This design was run with modified .lib files in place of the original ASAP7 PDK's. Gate delays, capacitances and power were changed (see the excerpt below), so these are not the results of the original ASAP7. The PDK's .lef, .gds and wire RC files are unchanged.

File: config.mk
export PLATFORM = asap7
export DESIGN_NAME = dma_multichannel_ctrl_flat
export DESIGN_NICKNAME = d
export VERILOG_FILES = /design/src/rtl/dma_multichannel_ctrl_pkg.sv /design/src/rtl/dma_multichannel_ctrl_if.sv /design/src/rtl/dma_rr_arbiter.sv /design/src/rtl/dma_multichannel_ctrl.sv /design/src/flat_wrapper.sv
export SDC_FILE = /design/constraint.sdc
export NUM_CORES = 1
export LEC_CHECK = 0
export BUFFER_PORTS_ARGS = -buffer_cell BUFx3_ASAP7_75t_R
export CELL_PAD_IN_SITES_DETAIL_PLACEMENT = 0
export CELL_PAD_IN_SITES_GLOBAL_PLACEMENT = 2
export CORE_MARGIN = 1
export CORE_UTILIZATION = 40
export CORNER = TC
export DETAILED_ROUTE_END_ITERATION = 16
export HOLD_SLACK_MARGIN = 5.0
export PLACE_DENSITY = 0.85
export SLEW_MARGIN = 20
export SYNTH_ARGS = -nofsm -noshare
export SYNTH_HDL_FRONTEND = slang
export SYNTH_SLANG_ARGS = --single-unit
export TC_NLDM_LIB_FILES = /design/modified/asap7sc7p5t_AO_RVT_TT_nldm_211120.lib /design/modified/asap7sc7p5t_INVBUF_RVT_TT_nldm_220122.lib /design/modified/asap7sc7p5t_OA_RVT_TT_nldm_211120.lib /design/modified/asap7sc7p5t_SIMPLE_RVT_TT_nldm_211120.lib /design/modified/asap7sc7p5t_SEQ_RVT_TT_nldm_220123.lib
File: constraint.sdc
# times in ps, capacitances in fF
create_clock -name clk -period 476 [get_ports clk]
set_input_delay 0 -clock clk [delete_from_list [all_inputs] [get_ports clk]]
set_output_delay 0 -clock clk [all_outputs]
set_load 2 [all_outputs]
File: src/rtl/dma_multichannel_ctrl_pkg.sv
// Shared types and default widths for the multi-channel DMA controller.
// The testbench imports this package as well.
package dma_multichannel_ctrl_pkg;

    localparam int DEF_ADDR_W = 10;
    localparam int DEF_DATA_W = 8;
    localparam int DEF_LEN_W  = 5;
    localparam int DEF_NUM_CH = 2;

    // Each word moves through one pass of ARB -> RD -> CAP -> WR.
    typedef enum logic [1:0] {
        ARB = 2'd0,
        RD  = 2'd1,
        CAP = 2'd2,
        WR  = 2'd3
    } dma_state_e;

    function automatic int ch_width(input int n);
        return (n > 1) ? $clog2(n) : 1;
    endfunction

endpackage

File: src/rtl/dma_multichannel_ctrl_if.sv
// Host programming and memory-port signals of the DMA, bundled.
// The slave modport is the DMA's own view of the bundle.
interface dma_multichannel_ctrl_if
    import dma_multichannel_ctrl_pkg::*;
#(
    parameter int ADDR_W = DEF_ADDR_W,
    parameter int DATA_W = DEF_DATA_W,
    parameter int LEN_W  = DEF_LEN_W,
    parameter int NUM_CH = DEF_NUM_CH
);
    localparam int CH_W = ch_width(NUM_CH);

    logic [CH_W-1:0]   ch_sel;
    logic [ADDR_W-1:0] OriginAddress;
    logic [ADDR_W-1:0] DestinationAddress;
    logic [LEN_W-1:0]  BytesQuantity;
    logic              start;
    logic              load;
    logic [DATA_W-1:0] DataIn;
    logic [ADDR_W-1:0] Address;
    logic [DATA_W-1:0] Output;
    logic              nW_R;
    logic              CE;
    logic [NUM_CH-1:0] INT;
    logic              ACK;
    logic [NUM_CH-1:0] busy;

    modport slave (
        input  ch_sel, OriginAddress, DestinationAddress, BytesQuantity,
        input  start, load, DataIn,
        output Address, Output, nW_R, CE, INT, ACK, busy
    );

    modport master (
        output ch_sel, OriginAddress, DestinationAddress, BytesQuantity,
        output start, load, DataIn,
        input  Address, Output, nW_R, CE, INT, ACK, busy
    );

endinterface

File: src/rtl/dma_rr_arbiter.sv
// Combinational round-robin arbiter: grants the lowest requesting index
// strictly after the last-served one, wrapping around.
module dma_rr_arbiter #(
    parameter int NUM_CH = 2,
    parameter int CH_W   = 1
) (
    input  logic [NUM_CH-1:0] req_i,
    input  logic [CH_W-1:0]   last_i,
    output logic [NUM_CH-1:0] gnt_o,
    output logic [CH_W-1:0]   idx_o
);
    localparam int unsigned N = NUM_CH;

    logic            found;
    logic [CH_W-1:0] cand;

    // The last-served channel is tried last (i == N), so it only wins when alone.
    always_comb begin
        gnt_o = '0;
        idx_o = '0;
        found = 1'b0;
        cand  = '0;
        for (int unsigned i = 1; i <= N; i++) begin
            cand = CH_W'((32'(last_i) + i) % N);
            if (!found && req_i[cand]) begin
                found       = 1'b1;
                idx_o       = cand;
                gnt_o[cand] = 1'b1;
            end
        end
    end

endmodule

File: src/rtl/dma_multichannel_ctrl.sv
// Multi-channel memory-to-memory DMA: per-channel descriptors, one shared
// synchronous memory port, round-robin one word at a time.
module dma_multichannel_ctrl
    import dma_multichannel_ctrl_pkg::*;
#(
    parameter int ADDR_W = DEF_ADDR_W,
    parameter int DATA_W = DEF_DATA_W,
    parameter int LEN_W  = DEF_LEN_W,
    parameter int NUM_CH = DEF_NUM_CH
) (
    input logic                  clk,
    input logic                  rst,
    dma_multichannel_ctrl_if.slave bus
);
    localparam int CH_W = ch_width(NUM_CH);
    localparam int unsigned NCH = NUM_CH;

    dma_state_e        state_q, state_d;
    logic [CH_W-1:0]   cur_q, cur_d;
    logic [ADDR_W-1:0] src_q [NUM_CH];
    logic [ADDR_W-1:0] src_d [NUM_CH];
    logic [ADDR_W-1:0] dst_q [NUM_CH];
    logic [ADDR_W-1:0] dst_d [NUM_CH];
    logic [LEN_W-1:0]  cnt_q [NUM_CH];
    logic [LEN_W-1:0]  cnt_d [NUM_CH];
    logic [NUM_CH-1:0] busy_q, busy_d;
    logic [NUM_CH-1:0] int_q, int_d;
    logic              ack_q, ack_d;
    logic              ce_q, ce_d;
    logic              wr_q, wr_d;
    logic [ADDR_W-1:0] addr_q, addr_d;
    logic [DATA_W-1:0] dout_q, dout_d;

    logic [NUM_CH-1:0] gnt;
    logic [CH_W-1:0]   gnt_idx;
    logic [CH_W-1:0]   sel;
    logic              sel_ok;

    assign sel    = bus.ch_sel;
    assign sel_ok = ({1'b0, sel} < (CH_W+1)'(NUM_CH));

    dma_rr_arbiter #(
        .NUM_CH (NUM_CH),
        .CH_W   (CH_W)
    ) u_arb (
        .req_i  (busy_q),
        .last_i (cur_q),
        .gnt_o  (gnt),
        .idx_o  (gnt_idx)
    );

    // Output registers are loaded on entry to a state, so the state name
    // describes what the memory port shows during that cycle.
    always_comb begin
        state_d = state_q;
        cur_d   = cur_q;
        src_d   = src_q;
        dst_d   = dst_q;
        cnt_d   = cnt_q;
        busy_d  = busy_q;
        int_d   = int_q;
        ack_d   = 1'b0;
        ce_d    = 1'b0;
        wr_d    = 1'b0;
        addr_d  = addr_q;
        dout_d  = dout_q;

        case (state_q)
            ARB: begin
                if (|gnt) begin
                    cur_d   = gnt_idx;
                    state_d = RD;
                    ce_d    = 1'b1;
                    addr_d  = src_q[gnt_idx];
                end
            end
            RD: begin
                state_d = CAP;
            end
            CAP: begin
                state_d = WR;
                ce_d    = 1'b1;
                wr_d    = 1'b1;
                addr_d  = dst_q[cur_q];
                dout_d  = bus.DataIn;
            end
            WR: begin
                state_d       = ARB;
                src_d[cur_q]  = src_q[cur_q] + ADDR_W'(1);
                dst_d[cur_q]  = dst_q[cur_q] + ADDR_W'(1);
                cnt_d[cur_q]  = cnt_q[cur_q] - LEN_W'(1);
                if (cnt_q[cur_q] == LEN_W'(1)) begin
                    busy_d[cur_q] = 1'b0;
                    int_d[cur_q]  = 1'b1;
                end
            end
            default: state_d = ARB;
        endcase

        // Host side runs after the engine; an accepted start overrides load.
        if (bus.load && sel_ok) begin
            int_d[sel] = 1'b0;
        end
        if (bus.start && sel_ok && !busy_q[sel]) begin
            src_d[sel] = bus.OriginAddress;
            dst_d[sel] = bus.DestinationAddress;
            cnt_d[sel] = bus.BytesQuantity;
            ack_d      = 1'b1;
            if (bus.BytesQuantity == '0) begin
                int_d[sel] = 1'b1;
            end else begin
                int_d[sel]  = 1'b0;
                busy_d[sel] = 1'b1;
            end
        end
    end

    always_ff @(posedge clk or negedge rst) begin
        if (!rst) begin
            state_q <= ARB;
            cur_q   <= CH_W'(NUM_CH - 1);
            for (int unsigned i = 0; i < NCH; i++) begin
                src_q[i] <= '0;
                dst_q[i] <= '0;
                cnt_q[i] <= '0;
            end
            busy_q  <= '0;
            int_q   <= '0;
            ack_q   <= 1'b0;
            ce_q    <= 1'b0;
            wr_q    <= 1'b0;
            addr_q  <= '0;
            dout_q  <= '0;
        end else begin
            state_q <= state_d;
            cur_q   <= cur_d;
            src_q   <= src_d;
            dst_q   <= dst_d;
            cnt_q   <= cnt_d;
            busy_q  <= busy_d;
            int_q   <= int_d;
            ack_q   <= ack_d;
            ce_q    <= ce_d;
            wr_q    <= wr_d;
            addr_q  <= addr_d;
            dout_q  <= dout_d;
        end
    end

    assign bus.Address = addr_q;
    assign bus.Output  = dout_q;
    assign bus.nW_R    = wr_q;
    assign bus.CE      = ce_q;
    assign bus.INT     = int_q;
    assign bus.ACK     = ack_q;
    assign bus.busy    = busy_q;

endmodule

File: src/flat_wrapper.sv
// flat-port wrapper written by rule: the top's interface ports become plain ports
module dma_multichannel_ctrl_flat import dma_multichannel_ctrl_pkg::*;
#(
    parameter int ADDR_W = DEF_ADDR_W,
    parameter int DATA_W = DEF_DATA_W,
    parameter int LEN_W  = DEF_LEN_W,
    parameter int NUM_CH = DEF_NUM_CH
)
  (clk, rst, bus_ch_sel, bus_OriginAddress, bus_DestinationAddress, bus_BytesQuantity, bus_start, bus_load, bus_DataIn, bus_Address, bus_Output, bus_nW_R, bus_CE, bus_INT, bus_ACK, bus_busy);
  dma_multichannel_ctrl_if #(.ADDR_W(ADDR_W), .DATA_W(DATA_W), .LEN_W(LEN_W), .NUM_CH(NUM_CH)) bus_i ();
  input logic clk;
  input logic rst;
  input wire logic [$bits(bus_i.ch_sel)-1:0] bus_ch_sel;
  input wire logic [$bits(bus_i.OriginAddress)-1:0] bus_OriginAddress;
  input wire logic [$bits(bus_i.DestinationAddress)-1:0] bus_DestinationAddress;
  input wire logic [$bits(bus_i.BytesQuantity)-1:0] bus_BytesQuantity;
  input wire logic [$bits(bus_i.start)-1:0] bus_start;
  input wire logic [$bits(bus_i.load)-1:0] bus_load;
  input wire logic [$bits(bus_i.DataIn)-1:0] bus_DataIn;
  output wire logic [$bits(bus_i.Address)-1:0] bus_Address;
  output wire logic [$bits(bus_i.Output)-1:0] bus_Output;
  output wire logic [$bits(bus_i.nW_R)-1:0] bus_nW_R;
  output wire logic [$bits(bus_i.CE)-1:0] bus_CE;
  output wire logic [$bits(bus_i.INT)-1:0] bus_INT;
  output wire logic [$bits(bus_i.ACK)-1:0] bus_ACK;
  output wire logic [$bits(bus_i.busy)-1:0] bus_busy;
  assign bus_i.ch_sel = bus_ch_sel;
  assign bus_i.OriginAddress = bus_OriginAddress;
  assign bus_i.DestinationAddress = bus_DestinationAddress;
  assign bus_i.BytesQuantity = bus_BytesQuantity;
  assign bus_i.start = bus_start;
  assign bus_i.load = bus_load;
  assign bus_i.DataIn = bus_DataIn;
  assign bus_Address = bus_i.Address;
  assign bus_Output = bus_i.Output;
  assign bus_nW_R = bus_i.nW_R;
  assign bus_CE = bus_i.CE;
  assign bus_INT = bus_i.INT;
  assign bus_ACK = bus_i.ACK;
  assign bus_busy = bus_i.busy;
  dma_multichannel_ctrl #(.ADDR_W(ADDR_W), .DATA_W(DATA_W), .LEN_W(LEN_W), .NUM_CH(NUM_CH)) u_core (.clk(clk), .rst(rst), .bus(bus_i));
endmodule
File: asap7_excerpts/config.mk
# From asap7/config.mk (excerpt)
# A value set with ?= is a default, which the design's own settings replace.
export DONT_USE_CELLS          = *x1p*_ASAP7* *xp*_ASAP7*
export DONT_USE_CELLS          += SDF* ICG*
export PLACE_DENSITY ?= 0.60
export MIN_ROUTING_LAYER       ?= M2
export MIN_CLK_ROUTING_LAYER   ?= M4
export MAX_ROUTING_LAYER       ?= M7
File: asap7_excerpts/tech.lef
# From asap7/lef/asap7_tech_1x_201209.lef (excerpt)
LAYER M1
  TYPE ROUTING ;
  DIRECTION VERTICAL ;
  PITCH 0.036 ;
  WIDTH 0.018 ;
END M1
LAYER M2
  TYPE ROUTING ;
  DIRECTION HORIZONTAL ;
  WIDTH 0.018 ;
  PITCH 0.045 0.036 ;
END M2
LAYER M3
  TYPE ROUTING ;
  DIRECTION VERTICAL ;
  PITCH 0.036 ;
  WIDTH 0.018 ;
END M3
LAYER M4
  TYPE ROUTING ;
  DIRECTION HORIZONTAL ;
  PITCH 0.048 ;
  WIDTH 0.024 ;
END M4
LAYER M5
  TYPE ROUTING ;
  DIRECTION VERTICAL ;
  PITCH 0.048 ;
  WIDTH 0.024 ;
END M5
LAYER M6
  TYPE ROUTING ;
  DIRECTION HORIZONTAL ;
  PITCH 0.064 ;
  WIDTH 0.032 ;
END M6
LAYER M7
  TYPE ROUTING ;
  DIRECTION VERTICAL ;
  PITCH 0.064 ;
  WIDTH 0.032 ;
  TYPE ROUTING ;
  DIRECTION VERTICAL ;
END M7
# From asap7/lef/asap7sc7p5t_28_R_1x_220121a.lef (excerpt)
SITE asap7sc7p5t
  CLASS CORE ;
  SIZE 0.054 BY 0.270 ;
END asap7sc7p5t
File: asap7_excerpts/setRC.tcl
# From asap7/setRC.tcl (excerpt)
# Resistance in kohm and capacitance in fF, per um of wire. Final timing uses extracted values instead.
set_layer_rc -layer M2 -resistance 4.62311E-02 -capacitance 1.84542E-01
set_layer_rc -layer M3 -resistance 3.63251E-02 -capacitance 1.53955E-01
set_layer_rc -layer M4 -resistance 2.03083E-02 -capacitance 1.89434E-01
set_layer_rc -layer M5 -resistance 1.93005E-02 -capacitance 1.71593E-01
set_layer_rc -layer M6 -resistance 1.18619E-02 -capacitance 1.76146E-01
set_layer_rc -layer M7 -resistance 1.25311E-02 -capacitance 1.47030E-01
set_wire_rc -signal -resistance 3.23151E-02 -capacitance 1.73323E-01
set_wire_rc -clock -resistance 5.13971E-02 -capacitance 1.44549E-01
File: asap7_excerpts/modified/cells.lib
/* modified .lib (not the original values) */
/* Excerpt of the modified library that the flow read. It holds, for a selection of cell families,
   the type with the most total area after synthesis of the first run. Some cells of the worst setup
   path after layout of the first run are included. Delay tables are given for some arcs of that
   path, cut to the rows and columns near its slews and loads. Of an arc's conditions, only those
   that set its delay on the path are kept. The other tables are samples, cut to their first index
   points. Units and nominal conditions, the same in each file, are given once. Other cells,
   attributes and tables are omitted. */
/* /design/modified/asap7sc7p5t_AO_RVT_TT_nldm_211120.lib (modified) */
library (asap7sc7p5t_AO_RVT_TT_nldm_211120) {
  delay_model : table_lookup;
  capacitive_load_unit (1,ff);
  leakage_power_unit : "1pW";
  time_unit : "1ps";
  voltage_unit : "1V";
  nom_voltage : 0.7;
  lu_table_template (delay_template_7x7_x1) {
    variable_1 : input_net_transition;
    variable_2 : total_output_net_capacitance;
  }
  power_lut_template (power_template_7x7_x1) {
    variable_1 : input_transition_time;
    variable_2 : total_output_net_capacitance;
  }
  cell (AO21x1_ASAP7_75t_R) {
    area : 0.08748;
    leakage_power () {
      value : 116.48;
    }
    pin (Y) {
      direction : output;
      function : "(A1 * A2) + (B)";
      max_capacitance : 46.08;
      timing () {
        related_pin : "A1";
        timing_sense : positive_unate;
        timing_type : combinational;
        cell_rise (delay_template_7x7_x1) {
          index_1 ("5, 10, 20");
          index_2 ("0.72, 1.44, 2.88");
          values ( \
            "14.6408, 17.5144, 22.7361", \
            "15.6136, 18.4858, 23.7027", \
            "17.4006, 20.2759, 25.5034" \
          );
        }
      }
      internal_power () {
        related_pin : "B";
        when : "(!A1 * !A2)";
        rise_power (power_template_7x7_x1) {
          index_1 ("5, 10");
          index_2 ("0.72, 1.44, 2.88");
          values ( \
            "0.0717611, 0.0746395, 0.0769959", \
            "0.0688075, 0.0715233, 0.0739664" \
          );
        }
      }
    }
    pin (A1) {
      direction : input;
      capacitance : 0.733953;
      rise_capacitance : 0.733953;
      fall_capacitance : 0.722672;
    }
    pin (A2) {
      direction : input;
      capacitance : 0.752426;
      rise_capacitance : 0.752426;
      fall_capacitance : 0.751885;
    }
    pin (B) {
      direction : input;
      capacitance : 0.753373;
      rise_capacitance : 0.745153;
      fall_capacitance : 0.753373;
    }
  }
}
/* /design/modified/asap7sc7p5t_INVBUF_RVT_TT_nldm_220122.lib (modified) */
library (asap7sc7p5t_INVBUF_RVT_TT_nldm_211120) {
  lu_table_template (delay_template_7x7_x1) {
    variable_1 : input_net_transition;
    variable_2 : total_output_net_capacitance;
  }
  cell (BUFx2_ASAP7_75t_R) {
    area : 0.0729;
    leakage_power () {
      value : 162.347;
    }
    pin (Y) {
      direction : output;
      function : "A";
      max_capacitance : 92.16;
      timing () {
        related_pin : "A";
        timing_sense : positive_unate;
        timing_type : combinational;
        cell_fall (delay_template_7x7_x1) {
          index_1 ("10, 20");
          index_2 ("1.44, 2.88");
          values ( \
            "28.4176, 32.7468", \
            "33.6064, 37.8149" \
          );
        }
      }
    }
    pin (A) {
      direction : input;
      capacitance : 0.55565;
      rise_capacitance : 0.55565;
      fall_capacitance : 0.555599;
    }
  }
  cell (INVx1_ASAP7_75t_R) {
    area : 0.04374;
    leakage_power () {
      value : 51.1588;
    }
    pin (Y) {
      direction : output;
      function : "!A";
      max_capacitance : 46.08;
    }
    pin (A) {
      direction : input;
      capacitance : 0.619928;
      rise_capacitance : 0.619928;
      fall_capacitance : 0.619647;
    }
  }
  cell (INVx3_ASAP7_75t_R) {
    area : 0.0729;
    pin (Y) {
      direction : output;
      function : "!A";
      max_capacitance : 92.16;
      timing () {
        related_pin : "A";
        timing_sense : negative_unate;
        timing_type : combinational;
        cell_fall (delay_template_7x7_x1) {
          index_1 ("40, 80, 160");
          index_2 ("11.52, 23.04, 46.08, 92.16");
          values ( \
            "34.9164, 50.83, 81.7725, 143.422", \
            "47.1511, 67.7496, 99.1056, 160.625", \
            "63.5338, 92.0171, 133.645, 196.722" \
          );
        }
      }
    }
    pin (A) {
      direction : input;
      capacitance : 1.76686;
      rise_capacitance : 1.76574;
      fall_capacitance : 1.76686;
    }
  }
}
/* /design/modified/asap7sc7p5t_OA_RVT_TT_nldm_211120.lib (modified) */
library (asap7sc7p5t_OA_RVT_TT_nldm_211120) {
  lu_table_template (delay_template_7x7_x1) {
    variable_1 : input_net_transition;
    variable_2 : total_output_net_capacitance;
  }
  cell (OA211x2_ASAP7_75t_R) {
    area : 0.11664;
    pin (Y) {
      direction : output;
      function : "(A1 * B * C) + (A2 * B * C)";
      max_capacitance : 92.16;
      timing () {
        related_pin : "C";
        timing_sense : positive_unate;
        timing_type : combinational;
        when : "(A1 * A2 * B)";
        cell_fall (delay_template_7x7_x1) {
          index_1 ("5, 10, 20");
          index_2 ("1.44, 2.88, 5.76");
          values ( \
            "39.5962, 43.9349, 50.8418", \
            "41.3533, 45.7172, 52.6082", \
            "45.0513, 49.4106, 56.2695" \
          );
        }
      }
    }
    pin (A1) {
      direction : input;
      capacitance : 0.673567;
      rise_capacitance : 0.66671;
      fall_capacitance : 0.673567;
    }
    pin (A2) {
      direction : input;
      capacitance : 0.713333;
      rise_capacitance : 0.712978;
      fall_capacitance : 0.713333;
    }
    pin (B) {
      direction : input;
      capacitance : 0.543461;
      rise_capacitance : 0.543461;
      fall_capacitance : 0.534818;
    }
    pin (C) {
      direction : input;
      capacitance : 0.558147;
      rise_capacitance : 0.558147;
      fall_capacitance : 0.546281;
    }
  }
  cell (OAI21x1_ASAP7_75t_R) {
    area : 0.11664;
    leakage_power () {
      value : 98.0595;
    }
    pin (Y) {
      direction : output;
      function : "(!A1 * !A2) + (!B)";
      max_capacitance : 46.08;
    }
    pin (A1) {
      direction : input;
      capacitance : 1.53511;
      rise_capacitance : 1.53511;
      fall_capacitance : 1.51393;
    }
    pin (A2) {
      direction : input;
      capacitance : 1.31445;
      rise_capacitance : 1.31445;
      fall_capacitance : 1.31434;
    }
    pin (B) {
      direction : input;
      capacitance : 1.72595;
      rise_capacitance : 1.723;
      fall_capacitance : 1.72595;
    }
  }
}
/* /design/modified/asap7sc7p5t_SIMPLE_RVT_TT_nldm_211120.lib (modified) */
library (asap7sc7p5t_SIMPLE_RVT_TT_nldm_211120) {
  lu_table_template (delay_template_7x7_x1) {
    variable_1 : input_net_transition;
    variable_2 : total_output_net_capacitance;
  }
  power_lut_template (power_template_7x7_x1) {
    variable_1 : input_transition_time;
    variable_2 : total_output_net_capacitance;
  }
  cell (AND2x2_ASAP7_75t_R) {
    area : 0.08748;
    leakage_power () {
      value : 119.829;
    }
    pin (Y) {
      direction : output;
      function : "(A * B)";
      max_capacitance : 92.16;
      timing () {
        related_pin : "A";
        timing_sense : positive_unate;
        timing_type : combinational;
        cell_rise (delay_template_7x7_x1) {
          index_1 ("5, 10");
          index_2 ("1.44, 2.88, 5.76");
          values ( \
            "28.6475, 33.9301, 43.1081", \
            "30.4333, 35.6999, 44.9132" \
          );
        }
      }
      internal_power () {
        related_pin : "B";
        rise_power (power_template_7x7_x1) {
          index_1 ("5, 10, 20");
          index_2 ("1.44, 2.88");
          values ( \
            "0.117315, 0.122626", \
            "0.115049, 0.120302", \
            "0.110967, 0.114016" \
          );
        }
      }
    }
    pin (A) {
      direction : input;
      capacitance : 0.604158;
      rise_capacitance : 0.604158;
      fall_capacitance : 0.587629;
    }
    pin (B) {
      direction : input;
      capacitance : 0.657902;
      rise_capacitance : 0.657531;
      fall_capacitance : 0.657902;
    }
  }
  cell (NAND2x1_ASAP7_75t_R) {
    area : 0.08748;
    leakage_power () {
      value : 91.2355;
    }
    pin (Y) {
      direction : output;
      function : "(!A) + (!B)";
      max_capacitance : 46.08;
      timing () {
        related_pin : "A";
        timing_sense : negative_unate;
        timing_type : combinational;
        cell_rise (delay_template_7x7_x1) {
          index_1 ("5, 10, 20");
          index_2 ("0.72, 1.44, 2.88");
          values ( \
            "8.61299, 11.0733, 15.8719", \
            "10.0368, 12.5778, 17.3604", \
            "13.0731, 15.5662, 20.4081" \
          );
        }
      }
    }
    pin (A) {
      direction : input;
      capacitance : 1.0793;
      rise_capacitance : 1.0793;
      fall_capacitance : 1.03983;
    }
    pin (B) {
      direction : input;
      capacitance : 1.07946;
      rise_capacitance : 1.07784;
      fall_capacitance : 1.07946;
    }
  }
  cell (NOR2x1_ASAP7_75t_R) {
    area : 0.08748;
    leakage_power () {
      value : 64.009;
    }
    pin (Y) {
      direction : output;
      function : "(!A * !B)";
      max_capacitance : 46.08;
      timing () {
        related_pin : "A";
        timing_sense : negative_unate;
        timing_type : combinational;
        cell_rise (delay_template_7x7_x1) {
          index_1 ("5, 10, 20");
          index_2 ("0.72, 1.44, 2.88");
          values ( \
            "9.78094, 12.7377, 18.5626", \
            "11.3655, 14.3456, 20.2008", \
            "13.8814, 17.1975, 23.0841" \
          );
        }
      }
    }
    pin (A) {
      direction : input;
      capacitance : 1.00136;
      rise_capacitance : 0.963743;
      fall_capacitance : 1.00136;
    }
    pin (B) {
      direction : input;
      capacitance : 1.01718;
      rise_capacitance : 1.01718;
      fall_capacitance : 1.01471;
    }
  }
  cell (OR3x1_ASAP7_75t_R) {
    area : 0.08748;
    leakage_power () {
      value : 122.495;
    }
    pin (Y) {
      direction : output;
      function : "(A) + (B) + (C)";
      max_capacitance : 46.08;
    }
    pin (A) {
      direction : input;
      capacitance : 0.615169;
      rise_capacitance : 0.615169;
      fall_capacitance : 0.612988;
    }
    pin (B) {
      direction : input;
      capacitance : 0.575184;
      rise_capacitance : 0.563413;
      fall_capacitance : 0.575184;
    }
    pin (C) {
      direction : input;
      capacitance : 0.575482;
      rise_capacitance : 0.562612;
      fall_capacitance : 0.575482;
    }
  }
  cell (OR3x2_ASAP7_75t_R) {
    area : 0.10206;
    pin (Y) {
      direction : output;
      function : "(A) + (B) + (C)";
      max_capacitance : 92.16;
      timing () {
        related_pin : "A";
        timing_sense : positive_unate;
        timing_type : combinational;
        cell_fall (delay_template_7x7_x1) {
          index_1 ("20, 40");
          index_2 ("2.88, 5.76, 11.52");
          values ( \
            "32.8064, 38.1739, 47.1303", \
            "37.7465, 43.1038, 52.0428" \
          );
        }
      }
    }
    pin (A) {
      direction : input;
      capacitance : 0.615118;
      rise_capacitance : 0.615118;
      fall_capacitance : 0.614346;
    }
    pin (B) {
      direction : input;
      capacitance : 0.573156;
      rise_capacitance : 0.561331;
      fall_capacitance : 0.573156;
    }
    pin (C) {
      direction : input;
      capacitance : 0.603689;
      rise_capacitance : 0.591651;
      fall_capacitance : 0.603689;
    }
  }
  cell (TIEHIx1_ASAP7_75t_R) {
    area : 0.04374;
    leakage_power () {
      value : 0.596246;
    }
    pin (H) {
      direction : output;
      function : "1";
    }
  }
  cell (XNOR2x2_ASAP7_75t_R) {
    area : 0.16038;
    leakage_power () {
      value : 175.037;
    }
    pin (Y) {
      direction : output;
      function : "(A * B) + (!A * !B)";
      max_capacitance : 92.16;
      timing () {
        related_pin : "A";
        timing_sense : positive_unate;
        timing_type : combinational;
        when : "B";
        cell_rise (delay_template_7x7_x1) {
          index_1 ("5, 10, 20");
          index_2 ("1.44, 2.88, 5.76");
          values ( \
            "25.0254, 29.2488, 36.5017", \
            "26.3449, 30.5677, 37.8221", \
            "28.914, 33.1229, 40.3502" \
          );
        }
      }
    }
    pin (A) {
      direction : input;
      capacitance : 1.19637;
      rise_capacitance : 1.19112;
      fall_capacitance : 1.19637;
    }
    pin (B) {
      direction : input;
      capacitance : 1.15663;
      rise_capacitance : 1.15663;
      fall_capacitance : 1.028;
    }
  }
}
/* /design/modified/asap7sc7p5t_SEQ_RVT_TT_nldm_220123.lib (modified) */
library (asap7sc7p5t_SEQ_RVT_TT_nldm_220123) {
  lu_table_template (delay_template_7x7) {
    variable_1 : input_net_transition;
    variable_2 : total_output_net_capacitance;
  }
  power_lut_template (passive_power_template_7x1) {
    variable_1 : input_transition_time;
  }
  cell (DFFASRHQNx1_ASAP7_75t_R) {
    area : 0.37908;
    leakage_power () {
      value : 210.645;
    }
    pin (QN) {
      direction : output;
      function : "IQN";
      max_capacitance : 46.08;
      timing () {
        related_pin : "CLK";
        timing_sense : non_unate;
        timing_type : rising_edge;
        cell_rise (delay_template_7x7) {
          index_1 ("40, 80");
          index_2 ("5.76, 11.52");
          values ( \
            "114.014, 144.844", \
            "124.05, 154.902" \
          );
        }
      }
    }
    pin (CLK) {
      direction : input;
      capacitance : 0.541592;
      rise_capacitance : 0.541592;
      fall_capacitance : 0.539482;
      internal_power () {
        when : "(!D * !RESETN * !SETN * !QN)";
        rise_power (passive_power_template_7x1) {
          index_1 ("5, 10");
          values ( \
            "0.293715, 0.290519" \
          );
        }
      }
    }
    pin (D) {
      direction : input;
      capacitance : 0.657164;
      rise_capacitance : 0.657164;
      fall_capacitance : 0.653743;
    }
    pin (RESETN) {
      direction : input;
      capacitance : 0.865554;
      rise_capacitance : 0.865554;
      fall_capacitance : 0.862669;
    }
    pin (SETN) {
      direction : input;
      capacitance : 1.26296;
      rise_capacitance : 1.26037;
      fall_capacitance : 1.26296;
    }
    ff (IQN,IQNN) {
      clear : "!SETN";
      clocked_on : "CLK";
      next_state : "!D";
      preset : "!RESETN";
    }
  }
}
The following results are with the modified .lib, not the original.
---- The excerpt's cells in the synthesized netlist of the first run ----
cells by type
  library cell      number  area of all instances (µm²)
  DFFASRHQNx1       78      29.568
  AO21x1            74      6.474
  AND2x2            59      5.161
  XNOR2x2           19      3.047
  OAI21x1           20      2.333
  INVx1             46      2.012
  OR3x1             22      1.925
  BUFx2             20      1.458
  NAND2x1           15      1.312
  OA211x2           7       0.816
  NOR2x1            7       0.612
  OR3x2             1       0.102
  INVx3             1       0.073
  TIEHIx1           1       0.044
  other types (19)  102     11.751
  all cells         472     66.689

---- Worst setup path after layout of the first run, arc by arc ----
Extracted parasitics: loads include the wires, and delays are computed at the effective capacitance, not at the whole load.
launch
  path type ............................... register to register
  clock arrival at the launching flip-flop .. 97.8 ps
arc by arc
  library cell  pins       edge in and out  wire delay to the input (ps)  slew at the input (ps)  load capacitance (fF)  cell delay (ps)
  DFFASRHQNx1   CLK to QN  rise to rise     0.0                           41.7                    8.49                   128.6
  INVx3         A to Y     rise to fall     0.8                           113.3                   24.01                  77.2
  OA33x2        A1 to Y    fall to fall     5.8                           101.1                   3.47                   68.0
  OR3x2         A to Y     fall to fall     0.5                           27.8                    4.23                   37.1
  OR3x1         B to Y     fall to fall     0.3                           20.4                    4.01                   36.0
  OR4x1         D to Y     fall to fall     0.2                           29.2                    0.60                   32.8
  OA211x2       C to Y     fall to fall     0.0                           11.5                    0.71                   39.7
  BUFx2         A to Y     fall to fall     0.1                           14.9                    0.86                   29.2
at the end point
  data arrival time ....................... 554.2 ps
  required time ........................... 572.3 ps
  path slack .............................. 18.2 ps

The following results are with the modified .lib, not the original.
==> out/summary.md, run 1 <==
The tools report the worst slew slack as a fraction of its limit as 59.6%. The run gives 2 as the maximum number of buffers from clock root to sink. Summed over all nets, the half-perimeter wirelength after detailed placement is 1080 um. The run gives 5131 as the via count of the first global-routing pass.

Between clock sinks in the finished design, the worst skew comes to 7.27 ps. Once detail routing completed, the nets flagged for antenna violations numbered 0. The total global routing overflow was 0; the maximum number of pins on one net before global-route repair was 44. The number of ports placed on the die boundary came out at 63. The analysis attributes to cell leakage a power of 63.4 nW. Summed over all nets, the switching power comes to 0.542 mW. In this design, the stage delay of the slowest critical-path cell is 129 ps. In this run the most used layer during global routing was M2. The share of total power dissipated in combinational logic is 52.5%. Registers are responsible for 37.6% of the overall power. After synthesis, the most frequently instantiated cells are DFFASRHQNx1, AO21x1, AND2x2, INVx1, AND3x1. The detailed router put a total of 637 um of wire on M2. For the routed length on M4, the log shows 101 um. The repair_antennas step left the layout with diodes totalling 0. Summed over all layers, the routed wires come to 1540 um.

The run gives 44.3% as the proportion of synthesized chip area in sequential cells. The signal on the critical path passes through INVx3 > OA33x2 > OR3x2 > OR3x1 > OR4x1 > OA211x2 > BUFx2. In this run the power density over the cells is 13900 mW/mm^2. The capturing element type of the critical path is a register. The logs give 0 for the final hold violation count and 863 for the final instance count without filler cells.

The kind of cell with the highest combined delay along the critical path is flip-flops. The run gives 33 as the number of unique standard cell types used by synthesis. The worst setup path is of the register to register kind. The slowest cell on the critical path was DFFASRHQNx1. The clock network accounts for 9.9% of the total power. The tools report the post-synthesis instance area as 66.7 um^2. By area the synthesized netlist is led by DFFASRHQNx1, AO21x1, AND2x2.

The die is 14.9 um tall. For the total of warnings raised by yosys, the log shows 1. Of the post-synthesis cell area, the dominant cell type holds 44.3%.

Once layout is complete, the utilization of the core stands at 55.4%. The CTS sink count is 78. Together, buffers and inverters on the worst path number 2. Net switching is 43.0% of the power.

For this run, global-route usage on M3 was measured as 16.4%. A synthesized cell averages 0.141 um^2. The number of placed instances, taps included, is 694. Clock tree synthesis inserted a total of 9 buffers. The first detailed-routing pass ran for 4 iterations.

The number of maximum-capacitance violations is 0, and the total negative slack is 0 ps. For the overall track demand over capacity in global routing, the log shows 8.67%. The sort of element at the start of the critical path is a register. After synthesis the netlist holds a flip-flop and latch count of 78. The die covers 222 um^2. The area growth from synthesis to layout is 35.6%.

In the routed layout, each cell is associated on average with a via count of 6.33. The initial utilization of the core area, before any placement, comes to 40.9%. The clock root buffer master is BUFx4. The run finished with clean final reports.

In the synthesized netlist the async set-or-reset flop fraction comes to 100%. For the worst setup path, the data arrival time is 554 ps. For this run, design rule violations remaining after detail routing come to 0. In the finished design, the share of the clock period the worst path needs comes to 96.2%.

The first global-routing pass estimated 2500 um of wire. The run gives 802 as the net total in the final layout. VDD sags by at most 3.20 mV.

Synthesis produced 472 cells. For the number of H-tree levels, the log shows 3. The number of I/O port buffers came out at 62. The detailed router finished its first iteration with 153 violations. Setup repair after global routing left no endpoint under its margin.

Length of routed M3 wiring: 746 um. Overall power consumption after layout is estimated at 1.26 mW. The internal portion of the total power is 0.719 mW.

Clock period minus worst slack: 458 ps. The number of max-slew violations in the final report is 0, and the critical-path maximum fanout is 26. Global routing used 1.79% of the available M4 tracks. Routing usage on M2: 21.4%. TritonCTS built the clock tree. For the worst setup path, the data required time is 572 ps. Class of the most critical hold timing path: input pin to register.

DFFASRHQNx1 takes more of the synthesized area than any other cell. The tools report the core area as 163 um^2. The most used flip-flop cell after synthesis is DFFASRHQNx1. The global placement routability congestion was 0.546; the register clock-pin slew on the reported worst setup and hold paths was 42 ps. The routed wirelength normalized by instance count is 1.78 um. Based on the critical path, the design can be clocked at up to 2180 MHz.

The via count was 5463; the actual slew at the worst max-slew pin was 129 ps. In the post-synthesis netlist, the cell with the most instances is DFFASRHQNx1. The clock latency on the worst-skew pair was 98 ps; the fraction of final layout cells with drive strength greater than 1 was 47.1%. The row count is 47, and the number of setup violations in the final report is 0.

Horizontal extent of the die: 14.9 um.
[routing by layer]
layer  up-vias  share of wire, %
M3         268                49
M5           0               3.2
M2        3031                41
M4          45               6.6
M1        2119                 -
M6           0                 0
M7           -                 0
[per-stage QoR]
stage	instance area (um^2)	setup slack, ps	hold WS (ps)
final	90.4	18.2	8.60
after detailed placement	77.6	53.0	27.2
after CTS	89.7	21.9	-61.5
after global routing	90.4	4.88	7.70
after floorplan	70.1	118	-33.9
after global placement	77.6	63.9	26.9
[logic make-up (layout without fill, tap and decap cells)]
logic type	after synthesis	in the layout	synth area share, %
flip-flops	78	78	44.3
buffers and inverters	71	291	5.97
other	1	78	0.0656
AND/OR/NAND/NOR	153	153	20.5
XOR/XNOR	32	32	7.72
AO/OA/AOI/OAI	137	137	21.4
[worst paths after layout]
check	from	endpoint	slack (ps)	depth (start not counted)
max	u_core.cur_q	u_core.dst_q[8]	18	7
max reg2reg	u_core.cur_q	u_core.dst_q[8]	18	7
min in group asynchronous	rst	u_core.bus.Output[0]	24	6
min	bus_ch_sel	u_core.bus.INT[0]	9	6
min reg2reg	u_core.bus.Address[4]	u_core.bus.Address[4]	70	1
max in group asynchronous	rst	u_core.cur_q	367	6
[final cells by class]
class	count	area (um^2)
Sequential cell	78	29.6
Tie cell	78	3.41
Fill cell	939	72.7
Inverter	48	2.14
Tap cell	94	2.74
Clock buffer	10	1.04
Clock inverter	6	0.525
Timing Repair Buffer	227	17.9
Multi-Input combinational cell	322	33.1
[worst register-to-register path: cells and delay by family, from the launching register on]
family                 cells  stage delay, ps
flip-flops                 1             129
AO/OA/AOI/OAI              2             114
buffers and inverters      2             107
AND/OR/NAND/NOR            3             107
[repair_timing]
action / CTS / global route
hold endpoints to repair: 106 / 13
hold buffers: 143 / 10
setup buffers: 0 / 0
[registers in the layout (all words and copies together), names as in the netlist]
name and count:
u_core.dst_q 20, u_core.bus.CE 1, u_core.bus.busy 2, u_core.src_q 20, u_core.state_q 2, u_core.cnt_q 10, u_core.bus.INT 2, u_core.bus.Output 8
u_core.bus.nW_R 1, u_core.bus.ACK 1, u_core.cur_q 1, u_core.bus.Address 10
[power groups by stage]
stage          sequential [mW]  combinational, mW  clock [mW]
5_1_grt                  0.482              0.693       0.133
3_5_place_dp             0.483              0.600           0
6_report                 0.474              0.662       0.125
3_3_place_gp             0.482              0.594           0
2_1_floorplan            0.455              0.515           0
4_1_cts                  0.474              0.659       0.127
[cells in the final DEF, fill, tap and decap left out]
master and n:
AND2x2 59, AND3x1 29, AND4x1 2, AO21x1 74, AO221x1 11, AO222x2 1, AO22x1 6, AO22x2 1
AO32x1 2, AOI21x1 6, BUFx2 152, BUFx3 71, BUFx4 9, BUFx4f 1, BUFx6f 3, BUFx8 1
DFFASRHQNx1 78, INVx1 46, INVx2 1, INVx3 3, INVx4 2, INVx5 2, NAND2x1 15, NOR2x1 7
OA211x2 7, OA21x2 7, OA222x2 1, OA33x2 1, OAI21x1 20, OR2x2 8, OR3x1 22, OR3x2 1
OR4x1 5, OR5x1 5, TIEHIx1 78, XNOR2x1 1, XNOR2x2 19, XOR2x2 12
Note: power is estimated with default switching activity, not from simulation.
==> inputs of run 2 (changes only) <==
- BUFFER_PORTS_ARGS: -buffer_cell BUFx3_ASAP7_75t_R -> -buffer_cell BUFx2_ASAP7_75t_R
- CORE_MARGIN: 1 -> 1.5
- CTS_CLUSTER_SIZE: default -> 40
The following results are with the modified .lib, not the original.
==> out/summary.md, run 2 (same netlist as run 1, synthesis figures left out) <==
For the number of setup violations in the final report, the log shows 0 (unchanged). The number of detailed-routing iterations run before antenna repair was 4 (unchanged). The final clock period utilization by the worst path came out at 88.3% (-7.9 points).

Critical path data required time: 571 ps (-2 ps). The tools report the final hold violation count as 0 (unchanged). The class of the most critical hold timing path is input pin to register. The number of I/O port buffers was 62 (unchanged); the maximum achievable frequency was 2380 MHz (+8.9%).

The antenna diode instance count was 0 (unchanged). The final core utilization came out at 54.7% (-0.79 points). The routed wirelength normalized by instance count is 1.87 um (+5.3%). The tools report the row count as 47 (unchanged).

Number of DRC markers after the initial detailed-route iteration: 138 (-9.8%). The actual slew at the worst max-slew pin is 134 ps (+5.02 ps), and the total negative slack is 0 ps (unchanged). The via count of the first global-routing pass was 5253 (+2.4%); the cell count after placement was 695 (+0.14%). The endpoint arrival time on the critical path was 515 ps (-39 ps); the maximum number of pins on one net before global-route repair was 44 (unchanged). The hold buffer count at CTS came out at 144 (+0.70%).

The global-route wire length before repair was 2600 um (+4.3%). The number of fill cells in the layout is 898 (-4.4%), and the fraction of final layout cells with drive strength greater than 1 is 46.8% (-0.28 points). The layout-stage area growth over the synthesis result is 33.7%.

The largest registers in the layout are u_core.dst_q x20, u_core.src_q x20. The logs give 8.09% (-0.58 points) for the overall track demand over capacity in global routing and 78 (unchanged) for the CTS sink count. Leaving out fill and tap cells, the most frequent cells in the layout are BUFx2, DFFASRHQNx1, TIEHIx1.

The critical-path maximum fanout works out to 14 (-46%). The logs give 6.16 ps (-1.11 ps) for the worst clock skew and 58.0% (-1.6 points) for the worst slew slack as a fraction of its limit. The capturing element type of the critical path was a register.

Net total in the final layout: 798 (-0.50%). Class of the most critical setup path: register to register. Placed wire-length estimate: 1120 um (+4.3%). Most common cell after layout, fill and taps aside: BUFx2. The highest ir drop seen on vdd is 3.23 mV (+1.1%), and the total global routing overflow is 0 (unchanged).

The total wirelength of the detailed-routed design is 1610 um (+4.8%), and the total clock buffers created by CTS is 9 (unchanged). For the clock latency on the worst-skew pair, the log shows 97 ps (about the same). The core area is 163 um^2 (unchanged). The final instance count without filler cells is 859 (-0.46%).

Area of the die: 253 um^2 (+14%). The tools report the number of ports placed on the die boundary as 63 (unchanged). The clock root buffer master was BUFx4.

The horizontal extent of the die is 15.9 um (+6.7%), and the number of maximum-capacitance violations is 0 (unchanged). TritonCTS built the clock tree. Die boundary height: 15.9 um (+6.7%).

The flow ran to the end, and the final reports show no timing, DRC or antenna violations. The clock period minus worst slack works out to 420 ps (-37.6 ps). Starting density of the core: 40.9% (unchanged). Leakage power figure: 60.1 nW (-5.3%). The via count was 5488 (+0.46%).

STA classifies the critical path startpoint as a register. The number of max-slew violations in the final report is 0 (unchanged). The power density normalized to cell area came out at 13900 mW/mm^2 (about the same). The global placement routability congestion is 0.538 (-1.6%). The number of setup buffers added after CTS was 0 (unchanged). For the maximum number of buffers from clock root to sink, the log shows 2 (unchanged). Setup repair after global routing left no endpoint under its margin. The register clock-pin slew on the reported worst setup and hold paths is 38 ps (-4 ps), and the number of H-tree levels is 3 (unchanged). The tools report the remaining antenna violation count after routing as 0 (unchanged). The number of design rule violations left after detail routing was 0 (unchanged). Via density per instance: 6.39 (+0.93%).
run 2: area by class of cell:
| cell class | instances | area, um^2 | area share [%] |
|---|---|---|---|
| Clock buffer | 13 | 1.39 | 1.55 |
| Clock inverter | 3 | 0.233 | 0.262 |
| Inverter | 48 | 2.14 | 2.40 |
| Multi-Input combinational cell | 322 | 33.1 | 37.1 |
| Sequential cell | 78 | 29.6 | 33.2 |
| Tap cell | 94 | 2.74 | 3.07 |
| Tie cell | 78 | 3.41 | 3.83 |
| Timing Repair Buffer | 223 | 16.6 | 18.6 |
run 2: power breakdown:
| group | switching, mW | internal (mW) |
|---|---|---|
| logic | 0.343 | 0.299 |
| registers | 0.114 | 0.360 |
| clock network | 0.0762 | 0.0494 |
| total | 0.534 | 0.709 |
run 2: per-stage QoR:
stage / setup slack [ps] / power [mW] / hold slack [ps] / area (um^2)
2_1_floorplan: 118 / 0.969 / -33.9 / 70.1
3_3_place_gp: 91.9 / 1.06 / 29.6 / 76.6
3_5_place_dp: 88.8 / 1.07 / 29.7 / 76.6
4_1_cts: 55.6 / 1.24 / -4.78 / 88.9
5_1_grt: 43.4 / 1.29 / 5.46 / 89.1
6_report: 55.7 / 1.24 / 8.45 / 89.1
run 2: layer usage:
layer / track usage, % / vias up / wire length (um) / share of wire (%)
M1: - / 2110 / - / -
M2: 19.1 / 3033 / 617 / 38
M3: 16.0 / 292 / 793 / 49
M4: 2.45 / 53 / 152 / 9.4
M5: 1.94 / 0 / 46 / 2.9
M6: 0 / 0 / 0 / 0
M7: 0 / - / 0 / 0
run 2: path summary, 6_finish.rpt:
check	start	end	slack, ps	depth (start not counted)
setup / recovery	u_core.cur_q	u_core.dst_q[8]	56	8
hold / removal	bus_BytesQuantity[4]	u_core.bus.INT[1]	8	6
setup reg to reg	u_core.cur_q	u_core.dst_q[8]	56	8
hold reg to reg	u_core.bus.Address[3]	u_core.bus.Address[3]	73	1
max in group asynchronous	rst	u_core.cur_q	364	6
min in group asynchronous	rst	u_core.src_q[5]	25	6
run 2: critical path, cell delays in order (launching register included):
cell and delay [ps]:
DFFASRHQNx1 106, BUFx3 62, OR2x2 25, OA33x2 48, OR3x2 37, OR3x1 36
OR4x1 33, OA211x2 40, BUFx2 28
==> inputs of run 3 (changes only) <==
- CORE_UTILIZATION: 40 -> 36
- GPL_TIMING_DRIVEN: default -> 0
- PLACE_DENSITY: 0.85 -> 0.82
- clock period: 476 -> 340 ps (I/O delays scaled with it)
The following results are with the modified .lib, not the original.
==> out/summary.md, run 3 (same netlist as run 1, synthesis figures left out) <==
The number of maximum-capacitance violations is 0 (unchanged). In the layout the commonest cells are BUFx2, DFFASRHQNx1, TIEHIx1. The total clock buffers created by CTS is 9 (unchanged). The number of setup violations in the final report is 47 (+47). The critical-path maximum fanout was 9 (-5). The net total in the final layout was 814 (+2.0%); the net switching power was 0.769 mW (+44%). The worst clock skew came out at 6.27 ps (+0.116 ps).

The checks that failed: setup timing. The endpoint arrival time on the critical path is 459 ps (-56 ps). The fraction of final layout cells with drive strength greater than 1 came out at 49.4% (+2.6 points). The power density normalized to cell area is 19500 mW/mm^2 (+40%).

The largest registers in the layout are u_core.dst_q x20, u_core.src_q x20. The logs give 0 (unchanged) for the antenna diode instance count and 36 (-18%) for the maximum number of pins on one net before global-route repair. Grouping stages by cell kind, the critical path spends the most delay in flip-flops.

The sort of element at the start of the critical path was a register. The run gives 63 (unchanged) as the number of ports placed on the die boundary. The horizontal extent of the die came out at 16.6 um (+4.4%).

The routed length on M4 was 137 um (-9.9%). The starting density of the core was 37.2% (-3.7 points); the biggest cell delay along the critical path was 109 ps (+3 ps). The sequential power share was 36.1% (-2.1 points); the logic gate share of total power was 54.5% (+2.8 points).

The overall power consumption is 1.79 mW (+44%). The number of DRC markers after the initial detailed-route iteration was 90 (-35%); the depth of the critical timing path with buffers and inverters included was 7 (-1). The global placement routability congestion came out at 0.547 (+1.8%).

The minimum setup slack in the final design is -43.8 ps (-99.5 ps), and the layout-stage area growth over the synthesis result is 38.3%. For the leakage power figure, the log shows 66.2 nW (+10%). Setup repair after global routing could not meet its margin everywhere.

The footprint of the flip-flops and latches is 29.6 um^2 (unchanged). The register clock-pin slew on the reported worst setup and hold paths was 37 ps (about the same). The tree is rooted in a BUFx4.

The worst slew slack as a fraction of its limit is 41.9% (-16 points), and the cell count after placement is 711 (+2.3%). For the area of the die, the log shows 276 um^2 (+9.0%). Number of I/O port buffers: 62 (unchanged). The via density per instance was 6.52 (+2.1%). The tools report the overall track demand over capacity in global routing as 8.09% (about the same).

The fraction of power consumed by the clock network is 9.4% (-0.7 points), and the cell-internal power is 1.03 mW (+45%). For the number of fill cells in the layout, the log shows 998 (+11%). Traced cell by cell, the critical path runs through BUFx6f > OR4x1 > OA21x2 > AOI21x1 > AND3x1 > XNOR2x2 > OA222x2. The tools report the number of max-slew violations in the final report as 0 (unchanged).

The via count of the first global-routing pass is 5519 (+5.1%). The CTS sink count is 78 (unchanged), and the clock period minus worst slack is 384 ps (-36.5 ps). The min-delay analysis places its worst path in the category input pin to register. The placed wire-length estimate was 1270 um (+13%). The tools report the total area of multi-input combinational cells as 33.7 um^2 (+1.9%).

The slowest cell on the critical path is DFFASRHQNx1. The switching portion of total power came out at 42.8% (-0.12 points). The run gives 2 (unchanged) as the maximum number of buffers from clock root to sink. Leaving out fill and tap cells, the most frequent cell in the layout is BUFx2.

The final hold violation count is 0 (unchanged), and the buffer and inverter count on the worst path is 1 (-1). The logs give 0 (unchanged) for the total global routing overflow and 5721 (+4.2%) for the via count. The class of the most critical setup path is register to register.

The number of detailed-routing iterations run before antenna repair is 4 (unchanged), and the final instance count without filler cells is 877 (+2.1%). The instance count along the most critical hold path is 5 (-1). The number of design rule violations left after detail routing was 0 (unchanged); the clock latency on the worst-skew pair was 97 ps (about the same).

The wire length on M2 is 718 um (+16%). The length of routed M3 wiring was 888 um (+12%); the worst setup slack before clock tree synthesis was -45.3 ps (-134 ps). STA classifies the critical path endpoint as a register. The path depth of the worst reg2reg path was 7 (-1); the number of H-tree levels was 3 (unchanged). The final clock period utilization by the worst path came out at 113% (+25 points). The die boundary height came out at 16.6 um (+4.4%).

The tools report the total wirelength of the detailed-routed design as 1810 um (+12%). For the remaining antenna violation count after routing, the log shows 0 (unchanged). Highest ir drop seen on vdd: 4.43 mV (+37%).

The flow ran to the end, but the final reports show violations. The global-route wire length before repair is 2840 um (+9.2%), and the maximum achievable frequency is 2610 MHz (+9.5%). TritonCTS built the clock tree. The actual slew at the worst max-slew pin works out to 186 ps (+51.5 ps). The core area is 179 um^2 (+9.9%), and the row count is 49 (+4.3%).

The run gives 416 ps (-155 ps) as the critical path data required time. The routed wirelength normalized by instance count came out at 2.06 um (+10%).
## run 3: changes by cell type in the layout (fill, tap and decap cells not counted), sizes merged
cell | before | now
INV | 51 | 49
BUF | 236 | 251
OA21 | 7 | 8
## run 3: routing by layer
metal | up-vias | global-route usage, % | part of all wire, %
M7 | - | 0 | 0
M3 | 319 | 16.6 | 49
M6 | 0 | 0 | 0
M4 | 51 | 1.64 | 7.6
M5 | 0 | 2.72 | 3.5
M2 | 3209 | 18.3 | 40
M1 | 2142 | - | -
## run 3: worst min-delay path, cell delays in order
cell     delay, ps
BUFx2           21
BUFx2           25
BUFx2           26
BUFx2           27
OA211x2         33
## run 3: what timing repair did
action / CTS / global route
endpoints found under the setup margin: 59 / 58
hold endpoints to repair: 141 / 0
gates resized for setup: 29 / 10
setup buffers: 13 / 1
gates cloned: 3 / 1
pin swaps: 3 / 6
hold buffers: 134 / 0
## run 3: area by class of cell
type / instances / area share [%]
multi-input combinational: 323 / 36.6
sequential: 78 / 32.1
timing repair buffer: 215 / 18.4
tie: 78 / 3.70
tap: 98 / 3.10
inverter: 48 / 2.36
buffer: 23 / 2.32
clock buffer: 13 / 1.45
clock inverter: 1 / 0.0790
## run 3: final timing paths
path,start,endpoint,slack [ps]
max reg2reg,u_core.cur_q,u_core.src_q[19],-44
min,bus_DestinationAddress[8],u_core.dst_q[8],11
min in group asynchronous,rst,u_core.bus.Output[4],24
max,u_core.cur_q,u_core.src_q[19],-44
min reg2reg,u_core.bus.Address[0],u_core.bus.Address[0],72
max in group asynchronous,rst,u_core.cur_q,159
## run 3: metrics by stage
step           setup TNS [ps]  area (um^2)  hold slack [ps]  utilization, %
3_3_place_gp            -1193         77.6             29.6            43.3
2_1_floorplan           -87.3         70.2            -33.9               -
5_1_grt                 -1364         92.2             5.14            51.4
3_5_place_dp            -1297         78.4             13.4            43.7
6_report                 -991         92.2             10.7            51.4
4_1_cts                  -895         91.8             7.10            51.2
## run 3: power groups by stage
stage          registers [mW]  clock network (mW)  logic, mW
3_3_place_gp            0.659                   0      0.863
4_1_cts                 0.648               0.168      0.966
6_report                0.648               0.168      0.978
2_1_floorplan           0.637                   0      0.725
3_5_place_dp            0.661                   0      0.872
5_1_grt                 0.660               0.177       1.02
